==> config.mk <==
export PLATFORM = asap7
export DESIGN_NAME = btn_scan_ctrl
export DESIGN_NICKNAME = d
export VERILOG_FILES = /design/src/rtl/btn_pkg.sv /design/src/rtl/btn_chan.sv /design/src/rtl/btn_scan_ctrl.sv
export SDC_FILE = /design/constraint.sdc
export NUM_CORES = 1
export LEC_CHECK = 0
export ABC_AREA = 1
export BUFFER_PORTS_ARGS = -buffer_cell BUFx2_ASAP7_75t_R
export CAP_MARGIN = 10
export CORE_MARGIN = 1.5
export CORE_UTILIZATION = 55
export CORNER = WC
export CTS_CLUSTER_DIAMETER = 20
export DETAILED_ROUTE_END_ITERATION = 12
export PLACE_DENSITY_LB_ADDON = 0.08
export SKIP_LAST_GASP = 1
export SYNTH_ARGS = -nofsm -noshare
export SYNTH_HDL_FRONTEND = slang
export SYNTH_SLANG_ARGS = --single-unit
==> constraint.sdc <==
# times in ps, capacitances in fF
create_clock -name clk -period 717 [get_ports clk]
set_input_delay 215.1 -clock clk [delete_from_list [all_inputs] [get_ports clk]]
set_output_delay 215.1 -clock clk [all_outputs]
set_load 3 [all_outputs]
==> src/rtl/btn_pkg.sv <==
// Shared types and sizing helper for the btn_scan_ctrl debounce controller.
package btn_pkg;

  typedef enum logic [1:0] {
    ZERO  = 2'd0,
    WAIT1 = 2'd1,
    ONE   = 2'd2,
    WAIT0 = 2'd3
  } chan_state_e;

  typedef struct packed {
    logic press;
    logic long_press;
  } btn_evt_t;

  // Bits needed to hold any value in 0..max_val, never less than one.
  function automatic int cnt_width(input int max_val);
    return (max_val < 2) ? 1 : $clog2(max_val + 1);
  endfunction

endpackage

==> src/rtl/btn_chan.sv <==
// One debounce channel: 2-flop synchronizer, tick-driven debounce FSM and,
// when BTN_LONG_PRESS_EN is defined, a saturating long-press tick counter.
module btn_chan
  import btn_pkg::*;
#(
  parameter int STABLE_CNT = 3,
  parameter int LONG_TICKS = 16
) (
  input  logic     clk,
  input  logic     reset_n,
  input  logic     raw,
  input  logic     tick,
  output logic     level,
  output logic     post,
  output btn_evt_t evt
);

  localparam int CNT_W = cnt_width(STABLE_CNT);
  localparam logic [CNT_W-1:0] CNT_LAST = CNT_W'(STABLE_CNT - 1);

  if (STABLE_CNT < 1 || STABLE_CNT > 15 || LONG_TICKS < 1) begin : g_bad_param
    $error("btn_chan: STABLE_CNT or LONG_TICKS out of range");
  end

  logic             sync1_q, sync1_d, sync2_q, sync2_d;
  chan_state_e      state_q, state_d;
  logic [CNT_W-1:0] cnt_q, cnt_d;
  logic             level_q, level_d;
  logic             press_entry;

`ifdef BTN_LONG_PRESS_EN
  localparam int LONG_W = cnt_width(LONG_TICKS);
  localparam logic [LONG_W-1:0] LONG_MAX = LONG_W'(LONG_TICKS);
  logic [LONG_W-1:0] long_cnt_q, long_cnt_d;
`endif

  always_comb begin
    sync1_d     = raw;
    sync2_d     = sync1_q;
    state_d     = state_q;
    cnt_d       = cnt_q;
    level_d     = level_q;
    press_entry = 1'b0;
    post        = 1'b0;
    evt         = '0;
    if (tick) begin
      case (state_q)
        ZERO: if (sync2_q) begin
          if (STABLE_CNT == 1) begin
            state_d     = ONE;
            press_entry = 1'b1;
          end else begin
            state_d = WAIT1;
            cnt_d   = CNT_W'(1);
          end
        end
        WAIT1: begin
          if (!sync2_q) begin
            state_d = ZERO;
          end else if (cnt_q == CNT_LAST) begin
            state_d     = ONE;
            press_entry = 1'b1;
          end else begin
            cnt_d = cnt_q + 1'b1;
          end
        end
        ONE: if (!sync2_q) begin
          if (STABLE_CNT == 1) begin
            state_d = ZERO;
            level_d = 1'b0;
            post    = 1'b1;
          end else begin
            state_d = WAIT0;
            cnt_d   = CNT_W'(1);
          end
        end
        WAIT0: begin
          // Bouncing back high returns to ONE silently: no second press.
          if (sync2_q) begin
            state_d = ONE;
          end else if (cnt_q == CNT_LAST) begin
            state_d = ZERO;
            level_d = 1'b0;
            post    = 1'b1;
          end else begin
            cnt_d = cnt_q + 1'b1;
          end
        end
        default: state_d = ZERO;
      endcase
    end
    if (press_entry) begin
      level_d   = 1'b1;
      post      = 1'b1;
      evt.press = 1'b1;
    end
`ifdef BTN_LONG_PRESS_EN
    long_cnt_d = long_cnt_q;
    if (press_entry) begin
      long_cnt_d = '0;
    end else if (tick && state_q == ONE && sync2_q && long_cnt_q != LONG_MAX) begin
      long_cnt_d = long_cnt_q + 1'b1;
      if (long_cnt_q == LONG_MAX - 1'b1) begin
        post           = 1'b1;
        evt.press      = 1'b1;
        evt.long_press = 1'b1;
      end
    end
`endif
  end

  always_ff @(posedge clk or negedge reset_n) begin
    if (!reset_n) begin
      sync1_q <= 1'b0;
      sync2_q <= 1'b0;
      state_q <= ZERO;
      cnt_q   <= '0;
      level_q <= 1'b0;
    end else begin
      sync1_q <= sync1_d;
      sync2_q <= sync2_d;
      state_q <= state_d;
      cnt_q   <= cnt_d;
      level_q <= level_d;
    end
  end

`ifdef BTN_LONG_PRESS_EN
  always_ff @(posedge clk or negedge reset_n) begin
    if (!reset_n) begin
      long_cnt_q <= '0;
    end else begin
      long_cnt_q <= long_cnt_d;
    end
  end
`endif

  assign level = level_q;

endmodule

==> src/rtl/btn_scan_ctrl.sv <==
// Multi-button debounce controller: shared tick prescaler, per-button channels,
// one-deep pending slots and a round-robin event port. Long press needs BTN_LONG_PRESS_EN.
module btn_scan_ctrl
  import btn_pkg::*;
#(
  parameter int NUM_BTN    = 4,
  parameter int TICK_W     = 2,
  parameter int STABLE_CNT = 3,
  parameter int LONG_TICKS = 16
) (
  input  logic                       clk,
  input  logic                       reset_n,
  input  logic [NUM_BTN-1:0]         btn_raw,
  output logic [NUM_BTN-1:0]         btn_level,
  output logic                       evt_valid,
  input  logic                       evt_ready,
  output logic [$clog2(NUM_BTN)-1:0] evt_id,
  output logic                       evt_press,
  output logic                       evt_long,
  output logic                       evt_ovf
);

  localparam int ID_W = $clog2(NUM_BTN);

  logic [TICK_W-1:0]  presc_q, presc_d;
  logic               tick;
  logic [NUM_BTN-1:0] post;
  btn_evt_t           post_evt [NUM_BTN];
  logic [NUM_BTN-1:0] pend_q, pend_d, avail;
  btn_evt_t           pend_evt_q [NUM_BTN];
  btn_evt_t           pend_evt_d [NUM_BTN];
  logic [ID_W-1:0]    ptr_q, ptr_d, sel, cand;
  logic               evt_valid_q, evt_valid_d;
  logic [ID_W-1:0]    evt_id_q, evt_id_d;
  logic               evt_press_q, evt_press_d;
  logic               evt_long_q, evt_long_d;
  logic               evt_ovf_q, evt_ovf_d;
  logic               hs, found;

  assign tick = &presc_q;

  for (genvar gi = 0; gi < NUM_BTN; gi++) begin : g_chan
    btn_chan #(
      .STABLE_CNT(STABLE_CNT),
      .LONG_TICKS(LONG_TICKS)
    ) u_chan (
      .clk    (clk),
      .reset_n(reset_n),
      .raw    (btn_raw[gi]),
      .tick   (tick),
      .level  (btn_level[gi]),
      .post   (post[gi]),
      .evt    (post_evt[gi])
    );
  end

  always_comb begin
    presc_d     = presc_q + 1'b1;
    hs          = evt_valid_q & evt_ready;
    pend_d      = pend_q;
    pend_evt_d  = pend_evt_q;
    ptr_d       = ptr_q;
    evt_valid_d = evt_valid_q;
    evt_id_d    = evt_id_q;
    evt_press_d = evt_press_q;
    evt_long_d  = evt_long_q;
    evt_ovf_d   = evt_ovf_q;
    found       = 1'b0;
    sel         = '0;
    cand        = '0;
    if (hs) begin
      pend_d[evt_id_q] = 1'b0;
      ptr_d = (int'(evt_id_q) == NUM_BTN - 1) ? '0 : evt_id_q + 1'b1;
    end
    // Only slots filled before this edge compete; fresh posts show up next cycle.
    avail = pend_d;
    if (!evt_valid_q || hs) begin
      for (int k = 0; k < NUM_BTN; k++) begin
        cand = ID_W'((int'(ptr_d) + k) % NUM_BTN);
        if (!found && avail[cand]) begin
          found = 1'b1;
          sel   = cand;
        end
      end
      evt_valid_d = found;
      if (found) begin
        evt_id_d    = sel;
        evt_press_d = pend_evt_q[sel].press;
        evt_long_d  = pend_evt_q[sel].long_press;
      end
    end
    for (int i = 0; i < NUM_BTN; i++) begin
      if (post[i]) begin
        if (pend_d[i]) begin
          evt_ovf_d = 1'b1;
        end else begin
          pend_d[i]     = 1'b1;
          pend_evt_d[i] = post_evt[i];
        end
      end
    end
`ifndef BTN_LONG_PRESS_EN
    evt_long_d = 1'b0;
`endif
  end

  always_ff @(posedge clk or negedge reset_n) begin
    if (!reset_n) begin
      presc_q     <= '0;
      pend_q      <= '0;
      pend_evt_q  <= '{default: '0};
      ptr_q       <= '0;
      evt_valid_q <= 1'b0;
      evt_id_q    <= '0;
      evt_press_q <= 1'b0;
      evt_long_q  <= 1'b0;
      evt_ovf_q   <= 1'b0;
    end else begin
      presc_q     <= presc_d;
      pend_q      <= pend_d;
      pend_evt_q  <= pend_evt_d;
      ptr_q       <= ptr_d;
      evt_valid_q <= evt_valid_d;
      evt_id_q    <= evt_id_d;
      evt_press_q <= evt_press_d;
      evt_long_q  <= evt_long_d;
      evt_ovf_q   <= evt_ovf_d;
    end
  end

  assign evt_valid = evt_valid_q;
  assign evt_id    = evt_id_q;
  assign evt_press = evt_press_q;
  assign evt_long  = evt_long_q;
  assign evt_ovf   = evt_ovf_q;

endmodule

==> results of run 1 <==
[registers in the layout, indices dropped and copies added, names as in the netlist]
register / cells
ptr_q: 2
evt_valid: 1
g_chan.u_chan.sync2_q: 4
evt_ovf: 1
pend_evt_q: 4
evt_id: 2
g_chan.u_chan.level: 4
presc_q: 2
g_chan.u_chan.sync1_q: 4
evt_press: 1
g_chan.u_chan.state_q: 8
pend_q: 4
g_chan.u_chan.cnt_q: 8
[through the flow]
stage	hold WS [ps]	power, mW	std cells	instance area [µm²]
after floorplan	67.23	0.2610	336	41.48
after global placement	67.33	0.2744	406	43.46
after detailed placement	68.56	0.2761	406	43.46
after CTS	66.82	0.3104	414	44.38
after global routing	68.15	0.3229	414	44.38
final	66.91	0.3093	414	44.38
[report_power, final]
group          switching (mW)  internal (mW)
Clock                  0.0176         0.0175
Combinational           0.110         0.0688
Sequential             0.0174         0.0774
[per-layer routing]
metal	vias to the layer above	wire length (µm)
M3	93	312
M5	0	12
M7	-	0
M4	12	42
M2	1370	225
M6	0	0
M1	974	-
[synthesized netlist by cell type, drive strengths merged]
master,instances,area [µm²]
INV,57,2.770
NAND2,48,5.074
DFFASRHQN,45,17.06
NOR2,32,2.858
AO21,19,1.662
OAI21,18,2.100
AOI21,15,1.750
OA21,12,1.225
BUF,11,1.371
AND2,8,0.7582
OR3,7,0.6124
AND3,6,0.5249
XOR2,4,0.6561
AO32,2,0.2333
OR4,2,0.2041
AOI211,1,0.1750
NAND3,1,0.1604
NOR3,1,0.1604
OR5,1,0.1166
TIEHI,1,0.04374
TIELO,1,0.04374
[worst paths after layout]
check,from,endpoint,slack [ps],cells after the start
setup / recovery,evt_valid,evt_press,86,13
hold / removal,g_chan[0].u_chan.sync1_q,g_chan[0].u_chan.sync2_q,67,1
setup reg to reg,evt_valid,evt_press,86,13
hold reg to reg,g_chan[0].u_chan.sync1_q,g_chan[0].u_chan.sync2_q,67,1
max in group asynchronous,reset_n,g_chan[3].u_chan.state_q[1],401,2
min in group asynchronous,reset_n,g_chan[2].u_chan.sync1_q,166,1
[kinds of logic (layout without fill, tap and decap cells)]
kind of cell / count (synthesis) / in the layout / synth area share
simple gates: 106 / 106 / 0.2647
buf+inv: 68 / 86 / 0.1047
compound gates: 67 / 67 / 0.1806
flops: 45 / 45 / 0.4313
xor+xnor: 4 / 4 / 0.01659
other cells: 2 / 46 / 0.002212
[cells in the final DEF, fill, tap and decap left out]
cell type / count
NOR2x1_ASAP7_75t_R: 31
NAND3x1_ASAP7_75t_R: 1
AND2x2_ASAP7_75t_R: 7
OR5x1_ASAP7_75t_R: 1
NOR2x2_ASAP7_75t_R: 1
INVx2_ASAP7_75t_R: 5
AOI211x1_ASAP7_75t_R: 1
INVx11_ASAP7_75t_R: 1
NOR3x1_ASAP7_75t_R: 1
DFFASRHQNx1_ASAP7_75t_R: 45
OAI21x1_ASAP7_75t_R: 18
OA21x2_ASAP7_75t_R: 12
XOR2x1_ASAP7_75t_R: 1
AND3x1_ASAP7_75t_R: 6
NAND2x2_ASAP7_75t_R: 15
BUFx8_ASAP7_75t_R: 2
INVx3_ASAP7_75t_R: 2
INVx1_ASAP7_75t_R: 49
AND2x4_ASAP7_75t_R: 1
BUFx10_ASAP7_75t_R: 1
OR3x1_ASAP7_75t_R: 7
AO32x1_ASAP7_75t_R: 2
XOR2x2_ASAP7_75t_R: 3
OR4x1_ASAP7_75t_R: 2
TIELOx1_ASAP7_75t_R: 1
TIEHIx1_ASAP7_75t_R: 45
AOI21x1_ASAP7_75t_R: 15
BUFx2_ASAP7_75t_R: 25
AO21x1_ASAP7_75t_R: 19
BUFx6f_ASAP7_75t_R: 1
NAND2x1_ASAP7_75t_R: 33
[area by class of cell]
| class | count | share of cell area |
|---|---|---|
| inverter | 57 | 0.06242 |
| multi-input combinational | 177 | 0.4116 |
| sequential | 45 | 0.3844 |
| clock buffer | 8 | 0.02070 |
| timing repair buffer | 21 | 0.03614 |
| tie | 46 | 0.04534 |
| tap | 60 | 0.03942 |
==> results.toml, run 1 <==
[status]
outcome = "complete, no violations"

[clocking]
insertion_delay_ps = 81
clock-root-buffer = "BUFx2_ASAP7_75t_R"
postCtsSetupBuffers = 0
clock_tree_from_tritoncts = "done"
cts.sink_count = 45
cts_hold_buf = 0
cts_resized = 0
numCtsBuffers = 5
cts.reportedPaths.clkPinSlew_ps = 61
ctsHtreeMaxLevel = 2
ctsLongestPathBuffers = 2

[final_layout]
num-nets-final = 360
area_delta_synth_final_pct = 12.20
multi_input_comb_area_um2 = 18.27
regArea_um2 = 17.06
drive_above_1_share = 0.2147
filler_cell_count = 366
layout.core_utilization = 0.6504
insertedDiodeCount = 0

[worst_setup_path]
worstPathRequired_ps = 772
slowest_cell_on_the_critical_path = "DFFASRHQNx1_ASAP7_75t_R"
slowest_delay_ps = 167
critical_path.startpoint_type = "register"
critical-path-top-cell-by-count = "NAND2x2_ASAP7_75t_R"
end_kind = "register"
critPathTopFamily = "simple AND/OR/NAND/NOR gates"
worst-endpoint-arrival_ps = 686
cp_num_buf_inv = 1
worst_setup_path_class = "register to register"
maximum_fanout_encountered_on_the_critical_timing_path = 10
critical_path.cell_chain = "INVx11, NAND2x2, OAI21x1, NAND2x1, NAND2x2, NAND2x2, AND2x4, NOR2x1, OAI21x1, OAI21x1, NAND2x1, AOI21x1, NAND2x2"

[sta]
setup_viol_count_final = 0
report.final.slew_viol_count = 0
max-slew-margin-rel = 0.3205
finalWorstPathRequiredPeriod_ps = 631.1
unrepaired_setup_endpoints_after_global_routing = "false"
fin_skew_ps = 8.936
final.period_utilization = 0.8802
fmax_mhz = 1585
setup-tns-final_ps = 0
postLayoutSetupSlackWorst_ps = 85.90
max_slew.worst_pin.slew_ps = 217.4
hold_violations = 0

[routing]
vias = 2449
avgRoutedWirePerCell_um = 1.428
drt_first_iter_violations = 58
routed_via_density = 5.915
drc = 0
detailedRoute.firstPassIterationCount = 2
postRouteWirelength_um = 591
final_antenna_net_count = 0

[global_routing]
grt_busiest_layer = "M2"
wire_length_of_the_first_global_routing_pass_um = 1028
first_global_vias = 2282
global_route.usage.m4 = 0.01853
grt_overflow = 0
grt_max_degree = 34
m3_usage = 0.1204
groute.usage.overall = 0.05784
m2_usage = 0.1285

[power]
leakagePower_nw = 400.0
vdd_ir_drop_max_v = 0.001985
power_density_normalized_to_cell_area_nw_per_um2 = 6969

[die]
num_io_pins = 17
die_h_um = 11.48
placeable_area_um2 = 68.23
rows = 30
dieArea_um2 = 131.8
die_x_um = 11.48
initial_utilization = 0.5797

[min_path]
hold_path.class = "register to register"

[synth]
synth.cell_area_um2 = 39.56
syn-mean-instance-area_um2 = 0.1355
synth.lib_cells_used.distinct = 31
count_of_synthesis_stage_warnings_from_yosys = 1
netlist_instances = 292
ys_seq_area_frac = 0.4313
synth-seq-cells = 45

[placed_design]
placement.setup.worst_slack_ps = 7.352
dp_hpwl_um = 483
gp_congestion = 0.5114
port_buffers = 15

[run]
maximum_capacitance_violations = 0
Note: power is estimated with default switching activity, not from simulation.
==> run 2: changes to the inputs <==
--- a/config.mk
+++ b/config.mk
@@ -9,7 +9,7 @@
 export BUFFER_PORTS_ARGS = -buffer_cell BUFx2_ASAP7_75t_R
 export CAP_MARGIN = 10
 export CORE_MARGIN = 1.5
-export CORE_UTILIZATION = 55
+export CORE_UTILIZATION = 38
 export CORNER = WC
 export CTS_CLUSTER_DIAMETER = 20
 export DETAILED_ROUTE_END_ITERATION = 12
==> run 2 against run 1 <==
Against the previous run:
- via count is 0.49% lower
- largest power group unchanged
- largest cell class unchanged
- setup slack improved by 8.2 ps
- critical path depth up 1
- clock-buffer cell count decreased by 2
- clock skew is 0.94 ps higher
- fmax increased by 1.3%
- first-iteration DRC count decreased by 59%
- register-to-register slack gained 8 ps
- global-route usage down 1.1 points
==> results.toml, run 2 (synthesized netlist as in run 1, its figures left out) <==
[worst_setup_path]
worst-endpoint-arrival_ps = 690
maximum_fanout_encountered_on_the_critical_timing_path = 6
end_kind = "register"
worst_setup_path_class = "register to register"
worstPathRequired_ps = 784
critical_path.startpoint_type = "register"

[clocking]
postCtsSetupBuffers = 0
cts_hold_buf = 0
cts_resized = 0
ctsLongestPathBuffers = 2
numCtsBuffers = 5
cts.reportedPaths.clkPinSlew_ps = 68
clock_tree_from_tritoncts = "done"
clock-root-buffer = "BUFx2_ASAP7_75t_R"
cts.sink_count = 45
insertion_delay_ps = 84
ctsHtreeMaxLevel = 2

[die]
dieArea_um2 = 174.3
die_x_um = 13.20
placeable_area_um2 = 101.4
num_io_pins = 17
initial_utilization = 0.3900
die_h_um = 13.20
rows = 37

[sta]
max-slew-margin-rel = 0.2285
unrepaired_setup_endpoints_after_global_routing = "false"
finalWorstPathRequiredPeriod_ps = 622.9
holdWs_ps = 66.03
fmax_mhz = 1605
hold_violations = 0
final.period_utilization = 0.8688
setup-tns-final_ps = 0
max_slew.worst_pin.slew_ps = 246.9
report.final.slew_viol_count = 0
setup_viol_count_final = 0
fin_skew_ps = 9.873

[final_layout]
layout_top_registers = "g_chan.u_chan.cnt_q x8, g_chan.u_chan.state_q x8"
final_cell_mix = "49 x INVx1_ASAP7_75t_R, 45 x DFFASRHQNx1_ASAP7_75t_R, 45 x TIEHIx1_ASAP7_75t_R"
layout.core_utilization = 0.4395
num-nets-final = 361
insertedDiodeCount = 0
area_delta_synth_final_pct = 12.68
drive_above_1_share = 0.2169
mostFrequentLayoutCell = "INVx1_ASAP7_75t_R"

[power]
power_density_normalized_to_cell_area_nw_per_um2 = 6763
power.net_switching_uw = 146.6
power.clock.fraction = 0.091
power_switching_share = 0.4864
power.share.sequential = 0.315
vdd_ir_drop_max_v = 0.002404
share_comb_of_total_power = 0.594
leakagePower_nw = 394.9
p_int_uw = 154.4

[routing]
postRouteWirelength_um = 641
drt_first_iter_violations = 24
vias = 2437
final_antenna_net_count = 0
drc = 0
avgRoutedWirePerCell_um = 1.494
detailedRoute.firstPassIterationCount = 2
routed_via_density = 5.681

[global_routing]
wire_length_of_the_first_global_routing_pass_um = 1091
grt_overflow = 0
groute.usage.overall = 0.04709
grt_max_degree = 37
first_global_vias = 2321

[run]
maximum_capacitance_violations = 0

[placed_design]
gp_congestion = 0.5179
dp_hpwl_um = 500.7
port_buffers = 15

[min_path]
hold_path.class = "register to register"

[status]
outcome = "complete, no violations"
[run 2: per-stage QoR]
stage	instance area [µm²]	instances	setup WS, ps	power, mW
floorplan	41.48	336	103.8	0.2610
global placement	43.96	421	14.44	0.2765
detailed placement	43.96	421	14.93	0.2768
CTS	44.57	429	90.23	0.3044
global route	44.57	429	63.81	0.3172
finish	44.57	429	94.08	0.3014
[run 2: routing by layer]
metal,part of all wire,global-route usage,routed length (µm)
M2,0.42,0.1081,272
M3,0.51,0.09553,325
M4,0.044,0.01299,28
M5,0.022,0.01197,14
M6,0,0,0
M7,0,0,0
[run 2: cell type report]
| type | instances | area, µm² |
|---|---|---|
| clock inverter | 2 | 0.1750 |
| clock buffer | 6 | 0.4374 |
| inverter | 57 | 2.770 |
| fill | 562 | 56.85 |
| tap | 74 | 2.158 |
| sequential | 45 | 17.06 |
| tie | 46 | 2.012 |
| timing repair buffer | 22 | 1.691 |
| multi-input combinational | 177 | 18.27 |
[run 2: power groups by stage]
stage | clock network (mW) | registers (mW) | logic, mW
detailed placement | 0 | 0.0966 | 0.180
CTS | 0.0288 | 0.0950 | 0.181
global route | 0.0307 | 0.0963 | 0.190
finish | 0.0275 | 0.0948 | 0.179
floorplan | 0 | 0.0902 | 0.171
global placement | 0 | 0.0967 | 0.180
[run 2: critical path, stage by stage (launching register included)]
cell                     delay, ps
DFFASRHQNx1_ASAP7_75t_R        170
INVx11_ASAP7_75t_R              23
NAND2x2_ASAP7_75t_R             29
OAI21x1_ASAP7_75t_R             51
BUFx3_ASAP7_75t_R               64
NAND2x1_ASAP7_75t_R             22
NAND2x1_ASAP7_75t_R             31
NOR2x1_ASAP7_75t_R              27
OAI21x1_ASAP7_75t_R             35
NOR2x1_ASAP7_75t_R              26
OAI21x1_ASAP7_75t_R             24
OAI21x1_ASAP7_75t_R             29
NAND2x1_ASAP7_75t_R             26
AOI21x1_ASAP7_75t_R             27
NAND2x2_ASAP7_75t_R             17
[run 2: path summary, 6_finish.rpt]
path	from	to	slack (ps)	depth (start not counted)
max in group asynchronous	reset_n	g_chan[1].u_chan.state_q[1]	395	2
min	g_chan[1].u_chan.sync1_q	g_chan[1].u_chan.sync2_q	66	1
max	evt_valid	evt_press	94	14
max reg2reg	evt_valid	evt_press	94	14
min reg2reg	g_chan[1].u_chan.sync1_q	g_chan[1].u_chan.sync2_q	66	1
min in group asynchronous	reset_n	g_chan[2].u_chan.cnt_q[1]	170	1
==> run 3: changes to the inputs <==
--- a/config.mk
+++ b/config.mk
@@ -14,6 +14,7 @@
 export CTS_CLUSTER_DIAMETER = 20
 export DETAILED_ROUTE_END_ITERATION = 12
 export PLACE_DENSITY_LB_ADDON = 0.08
+export REMOVE_ABC_BUFFERS = 1
 export SKIP_LAST_GASP = 1
 export SYNTH_ARGS = -nofsm -noshare
 export SYNTH_HDL_FRONTEND = slang
==> constraint.sdc (replaced) <==
# times in ps, capacitances in fF
create_clock -name clk -period 700 [get_ports clk]
set_input_delay 210 -clock clk [delete_from_list [all_inputs] [get_ports clk]]
set_output_delay 210 -clock clk [all_outputs]
set_load 3 [all_outputs]
==> run 3 against run 2 <==
Against the previous run:
- register-to-register slack worse by 13 ps
- sequential share of layout area shrank 0.16 points
- global-route usage is 0.065 points higher
- non-clock buffer count decreased by 1
- fmax up 0.58%
- sequential cell count stayed put
- setup slack worse by 13 ps
- hold slack lost 1.1 ps
- sequential power rose by 2%
==> results.toml, run 3 (synthesized netlist as in run 1, its figures left out) <==
[global_routing]
first_global_vias = 2243
grt_overflow = 0
grt_max_degree = 28
wire_length_of_the_first_global_routing_pass_um = 1088
groute.usage.overall = 0.04773

[power]
power.share.sequential = 0.313
power.clock.fraction = 0.098
power_density_normalized_to_cell_area_nw_per_um2 = 6907
power.net_switching_uw = 150.6
p_int_uw = 158.2
post_route_total_power_uw = 309.2
share_comb_of_total_power = 0.590
power_switching_share = 0.4871
vdd_ir_drop_max_v = 0.002534
leakagePower_nw = 394.2

[worst_setup_path]
end_kind = "register"
worst_setup_path_class = "register to register"
worst-endpoint-arrival_ps = 685
maximum_fanout_encountered_on_the_critical_timing_path = 10
critical_path.startpoint_type = "register"
worstPathRequired_ps = 766

[routing]
m4_wirelength_um = 26
final_antenna_net_count = 0
top_layer_used = "M5"
drc = 0
avgRoutedWirePerCell_um = 1.474
vias = 2380
detailedRoute.firstPassIterationCount = 2
drt_first_iter_violations = 55
routed_via_density = 5.561
m3WireLength_um = 314
wl_m2_um = 277
postRouteWirelength_um = 631

[clocking]
ctsLongestPathBuffers = 2
clock_tree_from_tritoncts = "done"
numCtsBuffers = 5
cts_resized = 0
cts.sink_count = 45
cts.reportedPaths.clkPinSlew_ps = 72
insertion_delay_ps = 89
clock-root-buffer = "BUFx2_ASAP7_75t_R"
postCtsSetupBuffers = 0
cts_hold_buf = 0
ctsHtreeMaxLevel = 2

[final_layout]
drive_above_1_share = 0.2147
layout.core_utilization = 0.4413
num-nets-final = 360
layout_top_registers = "g_chan.u_chan.cnt_q x8, g_chan.u_chan.state_q x8"
filler_cell_count = 551
final_cell_mix = "49 x INVx1_ASAP7_75t_R, 45 x DFFASRHQNx1_ASAP7_75t_R, 45 x TIEHIx1_ASAP7_75t_R"
mostFrequentLayoutCell = "INVx1_ASAP7_75t_R"
area_delta_synth_final_pct = 13.16
layout.cells.non_filler = 428
insertedDiodeCount = 0

[sta]
fin_skew_ps = 12.66
max_slew.worst_pin.slew_ps = 190.5
holdWs_ps = 64.91
unrepaired_setup_endpoints_after_global_routing = "false"
setup-tns-final_ps = 0
setup_viol_count_final = 0
max-slew-margin-rel = 0.4046
final.period_utilization = 0.8847
fmax_mhz = 1615
hold_violations = 0
finalWorstPathRequiredPeriod_ps = 619.3
report.final.slew_viol_count = 0

[min_path]
hold_path.class = "register to register"

[placed_design]
dp_hpwl_um = 502.1
port_buffers = 15
gp_congestion = 0.4988
post-place-cells = 420

[status]
outcome = "complete, no violations"

[die]
rows = 37
num_io_pins = 17
initial_utilization = 0.3900
placeable_area_um2 = 101.4
dieArea_um2 = 174.3
die_h_um = 13.20
die_x_um = 13.20

[run]
maximum_capacitance_violations = 0
run 3: cell types whose count changed in the layout (fill, tap and decap cells not counted), sizes merged:
| cell | delta |
|---|---|
| CKINVDC | +1 |
| BUF | -2 |
run 3: final timing paths:
kind                                           from                           to  slack, ps  depth (start not counted)
max                                       evt_valid                    evt_press         81                         13
min                        g_chan[3].u_chan.sync1_q     g_chan[3].u_chan.sync2_q         65                          1
min in group asynchronous                   reset_n    g_chan[1].u_chan.cnt_q[0]        139                          1
min reg2reg                g_chan[3].u_chan.sync1_q     g_chan[3].u_chan.sync2_q         65                          1
max reg2reg                               evt_valid                    evt_press         81                         13
max in group asynchronous                   reset_n  g_chan[0].u_chan.state_q[1]        410                          2
run 3: area by class of cell:
type,instances,area (µm²),area share
clock buffer,5,0.3645,0.008143
inverter,57,2.770,0.06189
multi-input combinational,177,18.27,0.4081
tap,74,2.158,0.04821
tie,46,2.012,0.04495
timing repair buffer,21,1.618,0.03616
sequential,45,17.06,0.3811
clock inverter,3,0.5103,0.01140
run 3: metal layers:
metal,global-route usage,vias up
M6,0,0
M5,0.01266,0
M4,0.01411,14
M3,0.09348,59
M7,0,-
M1,-,973
M2,0.1124,1334
run 3: power by group through the flow:
| stage | Sequential, mW | Clock (mW) | Combinational (mW) |
|---|---|---|---|
| global placement | 0.0987 | 0 | 0.185 |
| finish | 0.0967 | 0.0301 | 0.182 |
| global route | 0.0987 | 0.0331 | 0.194 |
| floorplan | 0.0961 | 0 | 0.161 |
| detailed placement | 0.0985 | 0 | 0.184 |
| CTS | 0.0970 | 0.0314 | 0.184 |
run 3: metrics by stage:
stage,cell area (µm²),setup slack (ps)
2_1_floorplan,40.11,34.56
3_3_place_gp,43.89,7.479
3_5_place_dp,43.89,4.913
4_1_cts,44.76,79.31
5_1_grt,44.76,56.66
6_report,44.76,80.69
run 3: worst max-delay path: stages (launching register included):
cell and delay [ps]:
DFFASRHQNx1_ASAP7_75t_R 171, INVx11_ASAP7_75t_R 25, NAND2x2_ASAP7_75t_R 38, OAI21x1_ASAP7_75t_R 66, NAND2x1_ASAP7_75t_R 58, NAND2x2_ASAP7_75t_R 30
NAND2x2_ASAP7_75t_R 30, AND2x4_ASAP7_75t_R 36, NOR2x1_ASAP7_75t_R 19, OAI21x1_ASAP7_75t_R 23, OAI21x1_ASAP7_75t_R 28, NAND2x1_ASAP7_75t_R 25
AOI21x1_ASAP7_75t_R 27, NAND2x2_ASAP7_75t_R 17
